===== src/rtl/processor_pkg.sv =====
// processor_pkg: shared fetch-path constants and the {pc, instruction} entry type.
package processor_pkg;
   localparam int DEF_WORD_W = 32;
   localparam logic [31:0] NOP_INSTR = 32'h0000_0000;
   typedef struct packed {
      logic [DEF_WORD_W-1:0] pc;
      logic [DEF_WORD_W-1:0] instruction;
   } fetch_entry_t;
endpackage


===== src/rtl/fetch_buffer_ram.sv =====
// fetch_buffer_ram: entry storage, one clocked write port and an asynchronous read port, no reset.
module fetch_buffer_ram #(
   parameter int DEPTH = 4,
   parameter int W = 64
) (
   input  logic                     CLK,
   input  logic                     i_we,
   input  logic [$clog2(DEPTH)-1:0] i_waddr,
   input  logic [W-1:0]             i_wdata,
   input  logic [$clog2(DEPTH)-1:0] i_raddr,
   output logic [W-1:0]             o_rdata
);
   logic [W-1:0] r_mem [DEPTH];
   always_ff @(posedge CLK)
      if (i_we) r_mem[i_waddr] <= i_wdata;
   assign o_rdata = r_mem[i_raddr];
endmodule


===== src/rtl/fetch_buffer.sv =====
// fetch_buffer: fetch-to-decode FIFO with flush; FETCH_BUFFER_BYPASS_EN enables a 0-cycle empty-queue bypass.
module fetch_buffer
   import processor_pkg::*;
#(
   parameter int DEPTH = 4,
   parameter int WORD_W = DEF_WORD_W
) (
   input  logic                     CLK,
   input  logic                     RST,
   input  logic [WORD_W-1:0]        in_pc,
   input  logic [WORD_W-1:0]        in_instruction,
   input  logic                     in_valid,
   output logic                     in_ready,
   input  logic                     flush,
   output logic [WORD_W-1:0]        out_pc,
   output logic [WORD_W-1:0]        out_instruction,
   output logic                     out_valid,
   input  logic                     out_ready,
   output logic [$clog2(DEPTH):0]   count
);
   localparam int AW = $clog2(DEPTH);
   logic [AW-1:0]       r_wr_ptr, r_rd_ptr;
   logic [AW:0]         r_count;
   logic                w_has, w_byp, w_push, w_pop, w_wr;
   logic [2*WORD_W-1:0] w_rdata;
   assign w_has    = r_count != '0;
   assign in_ready = r_count != (AW+1)'(DEPTH);
`ifdef FETCH_BUFFER_BYPASS_EN
   assign w_byp = !w_has && in_valid && !flush;
`else
   assign w_byp = 1'b0;
`endif
   assign w_push = in_valid && in_ready && !flush;
   assign w_pop  = w_has && out_ready && !flush;
   // a bypassed entry taken by decode in the same cycle never touches storage
   assign w_wr   = w_push && !(w_byp && out_ready);
   assign out_valid       = w_has || w_byp;
   assign out_pc          = w_byp ? in_pc : w_has ? w_rdata[2*WORD_W-1:WORD_W] : '0;
   assign out_instruction = w_byp ? in_instruction : w_has ? w_rdata[WORD_W-1:0] : WORD_W'(NOP_INSTR);
   assign count = r_count;
   always_ff @(posedge CLK or posedge RST) begin
      if (RST) begin
         r_wr_ptr <= '0;
         r_rd_ptr <= '0;
         r_count  <= '0;
      end else if (flush) begin
         r_wr_ptr <= r_rd_ptr;
         r_count  <= '0;
      end else begin
         if (w_wr) r_wr_ptr <= r_wr_ptr + 1'b1;
         if (w_pop) r_rd_ptr <= r_rd_ptr + 1'b1;
         r_count <= r_count + (AW+1)'(w_wr) - (AW+1)'(w_pop);
      end
   end
   fetch_buffer_ram #(.DEPTH(DEPTH), .W(2*WORD_W)) u_ram (
      .CLK(CLK),
      .i_we(w_wr),
      .i_waddr(r_wr_ptr),
      .i_wdata({in_pc, in_instruction}),
      .i_raddr(r_rd_ptr),
      .o_rdata(w_rdata)
   );
endmodule


===== config.mk =====
export PLATFORM = asap7
export DESIGN_NAME = fetch_buffer
export DESIGN_NICKNAME = d
export VERILOG_FILES = /design/src/rtl/processor_pkg.sv /design/src/rtl/fetch_buffer_ram.sv /design/src/rtl/fetch_buffer.sv
export SDC_FILE = /design/constraint.sdc
export NUM_CORES = 1
export LEC_CHECK = 0
export ABC_AREA = 1
export BUFFER_PORTS_ARGS = -buffer_cell BUFx4_ASAP7_75t_R
export CORE_ASPECT_RATIO = 1.25
export CORE_MARGIN = 1
export CORE_UTILIZATION = 50
export CORNER = BC
export CTS_CLUSTER_SIZE = 20
export DETAILED_ROUTE_END_ITERATION = 8
export PLACE_DENSITY = 0.71
export SYNTH_ARGS = -nofsm -noshare
export SYNTH_HDL_FRONTEND = slang
export SYNTH_SLANG_ARGS = --single-unit
export TNS_END_PERCENT = 100

===== constraint.sdc =====
# times in ps, capacitances in fF
create_clock -name CLK -period 530 [get_ports CLK]
set_input_delay 159 -clock CLK [delete_from_list [all_inputs] [get_ports CLK]]
set_output_delay 159 -clock CLK [all_outputs]
set_load 5 [all_outputs]

==> results.md, run 1 <==
- Status: complete, no violations
- Avg WL per Cell: ~2.1 microns
- Startpoint types: flip-flop
- Post-CTS sizing: 0
- Hold Slack: around 35 ps
- H-tree depth: 1
- Die Y: about 23 microns
- RSZ-0062 raised after global routing: false
- CP max stage cell: DFFASRHQNx1
- Cell Chain, Critical Path: INVx3 -> BUFx6f -> AO21x1 -> AO21x1 -> AOI21x1 -> BUFx4
- Root buf cell: BUFx4
- Critical path's largest stage delay: a little over 50 ps
- Hold Crit Class: flip-flop to flip-flop
- Area delta synth->final: 10.1%
- DR vias: 11600
- Global-route wire length before repair: 5420 microns
- Cts hold-fix bufs: 0
- Drt drc: 0
- Worst path arrival time: between 200 and 300 ps
- Via count of the first global-routing pass: between 10000 and 15000
- CP endpoint kind: output port
- Minimum clock period after layout: between 400 and 500 ps
- Synthesized area: between 150 and 200 sq um
- Fin nets: approximately 1500
- Flops & latches, synth: between 200 and 300
- Fmax: roughly 2.2 GHz
- WL M2: between 1000 and 1500 microns
- CP delay by family, top: buffers and inverters
- Sequential area share after synthesis: 44.2%
- Total Wirelength: between 3000 and 4000 microns
- Total track usage: approximately a tenth
- Setup Skew: ~6.1 ps
- Fin crit share: between 80% and 90%
- CTS sink count: 263
- Post-route ant nets: 0
- Clock latency on the worst-skew pair: about 76 ps
- Ratio of cells with drive above 1 in the final layout: 20.5%
- GRT overflow: 0
- DR top layer: M5
- Cell area after layout: around 190 sq um
- LEAKAGE: ~100 nW
- CP required: approximately 370 ps
- Cell mode on critical path: AO21x1
- # port buffers: about 140
- Row cnt: 77
- DIE WIDTH: approximately 19 microns
- Launch point of the worst hold path: u_ram.r_mem[2][62]
- Cell count after synthesis: ~1300
- Yosys cell types: 23
- Clock Tree Buf Depth: 3
- Most frequent cells in the layout: AO21x1, DFFHQNx1, BUFx4
- CP max FO: 52
- Setup bufs post-CTS: 0
- DIE AREA: 429 sq um
- Buf/Inv on CP: 3
- Core footprint: about 350 sq um
- Num CTS Buffers: 29
- Final Max Slew Viols: 0
- Initial Utilization: about half
- Final Hold Fails: 0
- M4 WL: about 280 microns
- Syn_area_per_cell: 0.132 sq um
- # setup viols final: 0
- DRT iter0 DRCs: roughly 190
- Commonest non-fill, non-tap cell in the layout: AO21x1
- Slew of the pin with the lowest slew margin: roughly 190 ps
- Placed cell area: 185 sq um
- Clk slew on worst S/H paths: between 10 and 15 ps
- Syn. warnings: 1
- Launch point of the worst reg-to-reg path: count[1]
- FF/Latch Area: between 70 and 80 sq um
- CTS tree: done
- Relative slew slack: 39.4%
- N_diodes: 0
- Routability cong.: 0.524
- Max_cap viols: 0
- Final setup margin: ~71 ps
- Multi-input logic area: between 80 and 90 sq um
- Pre-Repair DR Iteration Count: 3
- Ports: about 140
- VDD IR-drop max: approximately 0.0092 V
- Cell Pwr Density: ~24000 nW/um^2
- Pre-CTS WS: around 140 ps
- Final HPWL DP: 2070 microns
- Reg-to-reg setup timing slack: 239 ps
- Finished Core Util: between 50% and 60%
- Setup TNS Final: 0 ps
- Critical Path Start: r_rd_ptr[1]
- Pin count of the biggest net entering global routing: roughly 130
- Drt via density: 7.35
- M3 Wirelength: roughly 1600 microns
- FILL cells: 1857
- WS Path Type: flip-flop to output port
==> cells by family (layout without fill, tap and decap cells) <==
family | count (synthesis) | count (layout) | synth area share (%)
buf+inv | 190 | 284 | 8.19
flops | 263 | 263 | 44.2
xor+xnor | 4 | 4 | 0.366
compound gates | 650 | 650 | 36.3
simple gates | 213 | 213 | 10.8
other cells | 1 | 7 | 0.0250
fa+ha+maj | 1 | 1 | 0.117
==> sequential cells by signal, summed over array words and instances (netlist names) <==
register / flops
u_ram.r_mem: 256
count: 3
r_rd_ptr: 2
r_wr_ptr: 2
==> cell usage after synthesis <==
cell,number,area [sq um]
AND2x2,4,0.350
AO21x1,388,33.9
AOI21x1,129,15.0
BUFx12f,7,1.84
BUFx2,67,4.88
BUFx3,21,1.84
BUFx4f,1,0.117
BUFx6f,15,2.19
DFFASRHQNx1,7,2.65
DFFHQNx1,256,74.6
FAx1,1,0.204
INVx1,78,3.41
INVx3,1,0.0729
NAND2x1,67,5.86
NAND2x2,3,0.437
NOR2x1,134,11.7
NOR2x2,3,0.437
OA21x2,65,6.63
OAI21x1,68,7.93
OR2x2,2,0.175
TIEHIx1,1,0.0437
XNOR2x2,1,0.160
XOR2x2,3,0.481
==> where the power goes <==
group,internal [mW],switching (mW),total [mW]
Clock,0.347,0.263,0.609
Combinational,1.14,1.19,2.33
Sequential,1.44,0.256,1.70
==> through the flow <==
stage               total power, mW  std cells
finish                         4.64       1576
global route                   4.79       1576
floorplan                      3.61       1328
CTS                            4.65       1576
global placement               4.04       1526
detailed placement             4.06       1526
==> path summary, 6_finish.rpt <==
path                            cells past startpoint            endpoint
worst max-delay path                                6  out_instruction[2]
worst min-delay path                                1  u_ram.r_mem[2][62]
worst max register to register                      6  u_ram.r_mem[2][38]
worst min register to register                      1  u_ram.r_mem[2][62]
max in group asynchronous                           2            count[2]
min in group asynchronous                           2         r_rd_ptr[0]
==> final cells by class <==
class / count / area share, %
clock inverters: 1 / 0.0378
tie cells: 7 / 0.159
multi-input cells: 868 / 43.3
flip-flops and latches: 263 / 40.1
well taps: 154 / 2.33
inverters: 79 / 1.84
clock buffers: 49 / 3.84
repair buffers: 155 / 8.37
==> layer usage <==
layer | global-route usage [%] | vias to the layer above
M4 | 2.25 | 107
M5 | 2.13 | 0
M6 | 0 | 0
M1 | - | 4595
M2 | 22.5 | 6364
M3 | 19.3 | 511
M7 | 0 | -
Power figures use the tool's default switching activity.
==> run 2, diff against run 1 <==
==> constraint.sdc (replaced) <==
# times in ps, capacitances in fF
create_clock -name CLK -period 530 [get_ports CLK]
set_input_delay 132.5 -clock CLK [delete_from_list [all_inputs] [get_ports CLK]]
set_output_delay 132.5 -clock CLK [all_outputs]
set_load 5 [all_outputs]
==> results.md, run 2 (synthesis gave the netlist of run 1 again) <==
- Total track usage: 9.71% (+0.23 points)
- CP endpoint kind: output port
- N_diodes: 0 (unchanged)
- Most frequent cells in the layout: AO21x1, DFFHQNx1, BUFx4
- Status: complete, no violations
- # port buffers: 137 (unchanged)
- CP max FO: 24 (-54%)
- Die Y: 22.9 microns (unchanged)
- Cell Count, Final, Fillers Out: 1582 (+0.38%)
- Fin nets: 1474 (+0.068%)
- M3 Wirelength: 1680 microns (+2.2%)
- Slew of the pin with the lowest slew margin: 193 ps (-0.568 ps)
- DRT iter0 DRCs: 189 (+2.2%)
- Worst path arrival time: 319 ps (+19 ps)
- Setup Skew: 5.03 ps (-1.05 ps)
- Max reg flops: 256 (unchanged)
- CP required: 398 ps (+27 ps)
- Largest Register: u_ram.r_mem
- FILL cells: 1863 (+0.32%)
- Drt via density: 7.44 (+1.2%)
- DIE AREA: 429 sq um (unchanged)
- Clock Tree Buf Depth: 3 (unchanged)
- Setup bufs post-CTS: 0 (unchanged)
- Final HPWL DP: 2080 microns (+0.53%)
- Core footprint: 347 sq um (unchanged)
- Num CTS Buffers: 30 (+3.4%)
- Pre-Repair DR Iteration Count: 4 (+1)
- Setup TNS Final: 0 ps (unchanged)
- Final Max Slew Viols: 0 (unchanged)
- Ratio of cells with drive above 1 in the final layout: 20.8% (+0.33 points)
- WS Path Type: flip-flop to output port
- Ports: 138 (unchanged)
- VDD IR-drop max: 0.00939 V (+2.5%)
- Cell Pwr Density: 24300 nW/um^2 (+1.0%)
- Fin crit share: 85.1% (-1.5 points)
- DR vias: 11800 (+1.6%)
- Clock latency on the worst-skew pair: 75 ps (about the same)
- Pin count of the biggest net entering global routing: 129 (unchanged)
- M4 WL: 301 microns (+6.0%)
- Root buf cell: BUFx4
- Final Hold Fails: 0 (unchanged)
- CTS tree: done
- Max_cap viols: 0 (unchanged)
- Minimum clock period after layout: 451 ps (-7.72 ps)
- DIE WIDTH: 18.7 microns (unchanged)
- LEAKAGE: 105 nW (+1.0%)
- Finished Core Util: 56.0% (+0.43 points)
- H-tree depth: 1 (unchanged)
- CTS sink count: 263 (unchanged)
- Relative slew slack: 39.6% (+0.18 points)
- Post-CTS sizing: 0 (unchanged)
- Hold Crit Class: flip-flop to flip-flop
- Routability cong.: 0.530 (+1.0%)
- Area delta synth->final: 10.9%
- GRT overflow: 0 (unchanged)
- WL M2: 1360 microns (+2.1%)
- Commonest non-fill, non-tap cell in the layout: AO21x1
- # placed instances: 1526 (unchanged)
- Global-route wire length before repair: 5540 microns (+2.2%)
- Via count of the first global-routing pass: 11300 (+3.3%)
- Post-route ant nets: 0 (unchanged)
- RSZ-0062 raised after global routing: false
- Tot Pwr: 4.72 mW (+1.8%)
- Total Wirelength: 3440 microns (+2.7%)
- Initial Utilization: 50.5% (unchanged)
- Startpoint types: flip-flop
- Avg WL per Cell: 2.18 microns (+2.3%)
- Cts hold-fix bufs: 0 (unchanged)
- Clk slew on worst S/H paths: 12 ps (about the same)
- Drt drc: 0 (unchanged)
- Row cnt: 77 (unchanged)
- # setup viols final: 0 (unchanged)
- Fmax: 2.22 GHz (+1.7%)
run 2: changes by cell type in the layout (fill, tap and decap cells not counted), sizes merged:
cell | previous run | this run
INV | 80 | 79
BUF | 204 | 210
CKINVDC | 0 | 1
run 2: cell type report:
type	count	area, sq um	share of cell area, %
tap	154	4.49	2.31
inverter	79	3.54	1.82
multi-input combinational	868	83.5	43.0
clock inverter	1	0.321	0.165
timing repair buffer	155	16.0	8.22
clock buffer	55	8.81	4.53
sequential	263	77.3	39.8
tie	7	0.306	0.158
run 2: power breakdown:
part	internal, mW	leakage (nW)	switching (mW)
registers	1.44	38.8	0.258
clock network	0.421	7.67	0.278
logic	1.13	58.1	1.20
total	2.99	105	1.73
run 2: worst max-delay path, cell delays in order, from the launching register on:
cell and delay (ps):
DFFASRHQNx1 53, INVx1 24, NOR2x2 46, BUFx3 47, AOI21x1 18, BUFx4 25
run 2: final timing paths:
path                            depth (start not counted)              start                  to  slack [ps]
worst max-delay path                                    5           count[2]          out_pc[24]          79
worst min-delay path                                    1  u_ram.r_mem[2][9]   u_ram.r_mem[2][9]          35
worst max register to register                          6           count[1]  u_ram.r_mem[2][27]         235
worst min register to register                          1  u_ram.r_mem[2][9]   u_ram.r_mem[2][9]          35
max in group asynchronous                               2                RST            count[1]         444
min in group asynchronous                               2                RST         r_rd_ptr[0]          74
run 2: layer usage:
layer	global-route usage (%)	vias up	share of wire, %
M1	-	4602	-
M5	2.23	0	2.8
M7	0	-	0
M4	2.26	98	8.7
M3	19.6	553	49
M2	23.3	6513	40
M6	0	0	0
run 2: through the flow:
| step | setup slack, ps | instance area, sq um | hold slack, ps |
|---|---|---|---|
| 4_1_cts | 79.0 | 194 | 35.7 |
| 5_1_grt | 64.2 | 194 | 36.3 |
| 6_report | 78.9 | 194 | 35.4 |
| 3_3_place_gp | 156 | 185 | 34.9 |
| 3_5_place_dp | 155 | 185 | 35.4 |
| 2_1_floorplan | 214 | 175 | 34.3 |
==> run 3, diff against run 2 <==
CORE_UTILIZATION = 47   (was 50)
PLACE_DENSITY = 0.68   (was 0.71)
==> results.md, run 3 (synthesis gave the netlist of run 1 again) <==
- DRT iter0 DRCs: 301 (+59%)
- # setup viols final: 0 (unchanged)
- WS Path Type: flip-flop to output port
- CTS sink count: 263 (unchanged)
- Cts hold-fix bufs: 0 (unchanged)
- VDD IR-drop max: 0.00803 V (-14%)
- Ratio of cells with drive above 1 in the final layout: 18.5% (-2.3 points)
- Relative slew slack: 32.1% (-7.5 points)
- Launch point of the worst hold path: u_ram.r_mem[2][32]
- Minimum clock period after layout: 456 ps (+4.92 ps)
- Global-route wire length before repair: 5520 microns (-0.36%)
- Pin count of the biggest net entering global routing: 129 (unchanged)
- Post-CTS sizing: 0 (unchanged)
- FILL cells: 1932 (+3.7%)
- LEAKAGE: 102 nW (-2.2%)
- # port buffers: 137 (unchanged)
- Hold Path Cell Cnt: 1 (unchanged)
- Post-route ant nets: 0 (unchanged)
- CTS tree: done
- R2R depth: 6 (unchanged)
- Drt drc: 0 (unchanged)
- WHS Endpoint: u_ram.r_mem[2][32]
- Reg2reg end: u_ram.r_mem[2][25]
- Slew of the pin with the lowest slew margin: 217 ps (+23.8 ps)
- FF/Latch Area: 77.3 sq um (unchanged)
- Launch point of the worst reg-to-reg path: r_wr_ptr[1]
- Startpoint types: flip-flop
- Status: complete, no violations
- Worst path arrival time: 324 ps (+5 ps)
- GRT overflow: 0 (unchanged)
- Drt via density: 7.38 (-0.78%)
- Setup TNS Final: 0 ps (unchanged)
- Ports: 138 (unchanged)
- Hold Slack: 35.4 ps (-0.00940 ps)
- Row cnt: 79 (+2.6%)
- Max reg flops: 256 (unchanged)
- Clock Tree Buf Depth: 3 (unchanged)
- Setup Skew: 5.51 ps (+0.481 ps)
- Final HPWL DP: 2050 microns (-1.2%)
- Area delta synth->final: 8.91%
- Multi-input logic area: 83.5 sq um (unchanged)
- Critical path's largest stage delay: 54 ps (about the same)
- Clk slew on worst S/H paths: 17 ps (+5 ps)
- Die Y: 23.6 microns (+2.9%)
- Final setup margin: 73.9 ps (-4.92 ps)
- DIE WIDTH: 19.3 microns (+2.8%)
- Setup bufs post-CTS: 0 (unchanged)
- Via count of the first global-routing pass: 11000 (-2.1%)
- DR vias: 11400 (-3.0%)
- N_diodes: 0 (unchanged)
- Fin nets: 1459 (-1.0%)
- Reg-to-reg setup timing slack: 189 ps (-46 ps)
- Final Hold Fails: 0 (unchanged)
- Final Max Slew Viols: 0 (unchanged)
- Hold Crit Class: flip-flop to flip-flop
- CP max stage cell: DFFASRHQNx1
- CP endpoint kind: output port
- Total Wirelength: 3460 microns (+0.61%)
- H-tree depth: 1 (unchanged)
- Routability cong.: 0.526 (-0.70%)
- Cell Pwr Density: 23900 nW/um^2 (-1.5%)
- Avg WL per Cell: 2.24 microns (+2.9%)
- DIE AREA: 454 sq um (+5.8%)
- RSZ-0062 raised after global routing: false
- Buf/Inv on CP: 3 (unchanged)
- Core footprint: 367 sq um (+5.9%)
- Max_cap viols: 0 (unchanged)
- CP max FO: 28 (+17%)
- CP delay by family, top: buffers and inverters
- CP required: 398 ps (about the same)
- Fin crit share: 86.0% (+0.93 points)
- Fmax: 2.19 GHz (-1.1%)
- Total track usage: 9.19% (-0.51 points)
- Root buf cell: BUFx8
- Pre-CTS WS: 150 ps (-4.81 ps)
- Commonest non-fill, non-tap cell in the layout: AO21x1
- Pre-Repair DR Iteration Count: 3 (-1)
- Num CTS Buffers: 17 (-43%)
- Cell Chain, Critical Path: INVx1 -> NOR2x2 -> BUFx6f -> AOI21x1 -> BUFx4
- Initial Utilization: 47.6% (-2.8 points)
- Largest Register: u_ram.r_mem
- Most frequent cells in the layout: AO21x1, DFFHQNx1, BUFx4
- Clock latency on the worst-skew pair: 63 ps (-12 ps)
run 3: final cells by class:
class	instances	area share, %
Tie cell	7	0.161
Inverter	79	1.85
Timing Repair Buffer	153	8.37
Clock inverter	1	0.214
Clock buffer	18	2.67
Sequential cell	263	40.5
Multi-Input combinational cell	868	43.8
Tap cell	158	2.42
run 3: worst max path at each step:
stage,start,endpoint,slack [ps],cells after the start
after global placement,in_valid,u_ram.r_mem[2][24],157,8
final,count[2],out_instruction[4],74,5
after CTS,count[2],out_instruction[4],85,5
after detailed placement,in_valid,u_ram.r_mem[2][24],150,8
after global routing,count[2],out_instruction[4],66,5
after floorplan,count[2],out_instruction[0],214,5
run 3: stage by stage:
stage	util (%)	power [mW]	cells	cell area, sq um
after floorplan	-	3.61	1328	175
after global placement	50.4	4.05	1528	185
after detailed placement	50.4	4.06	1528	185
after CTS	51.9	4.59	1547	191
after global routing	51.9	4.72	1547	191
final	51.9	4.56	1547	191
run 3: where the power goes:
group	total, mW	internal, mW	switching [mW]
Clock	0.537	0.273	0.264
Sequential	1.70	1.44	0.256
Combinational	2.33	1.13	1.19
Total	4.56	2.85	1.72
run 3: routing by layer:
| layer | wire length (microns) | GRT usage (%) | vias to the layer above |
|---|---|---|---|
| M3 | 1710 | 19.1 | 445 |
| M6 | 0 | 0 | 0 |
| M1 | - | - | 4548 |
| M5 | 93 | 1.88 | 2 |
| M7 | 0 | 0 | - |
| M4 | 261 | 1.97 | 84 |
| M2 | 1400 | 21.8 | 6337 |
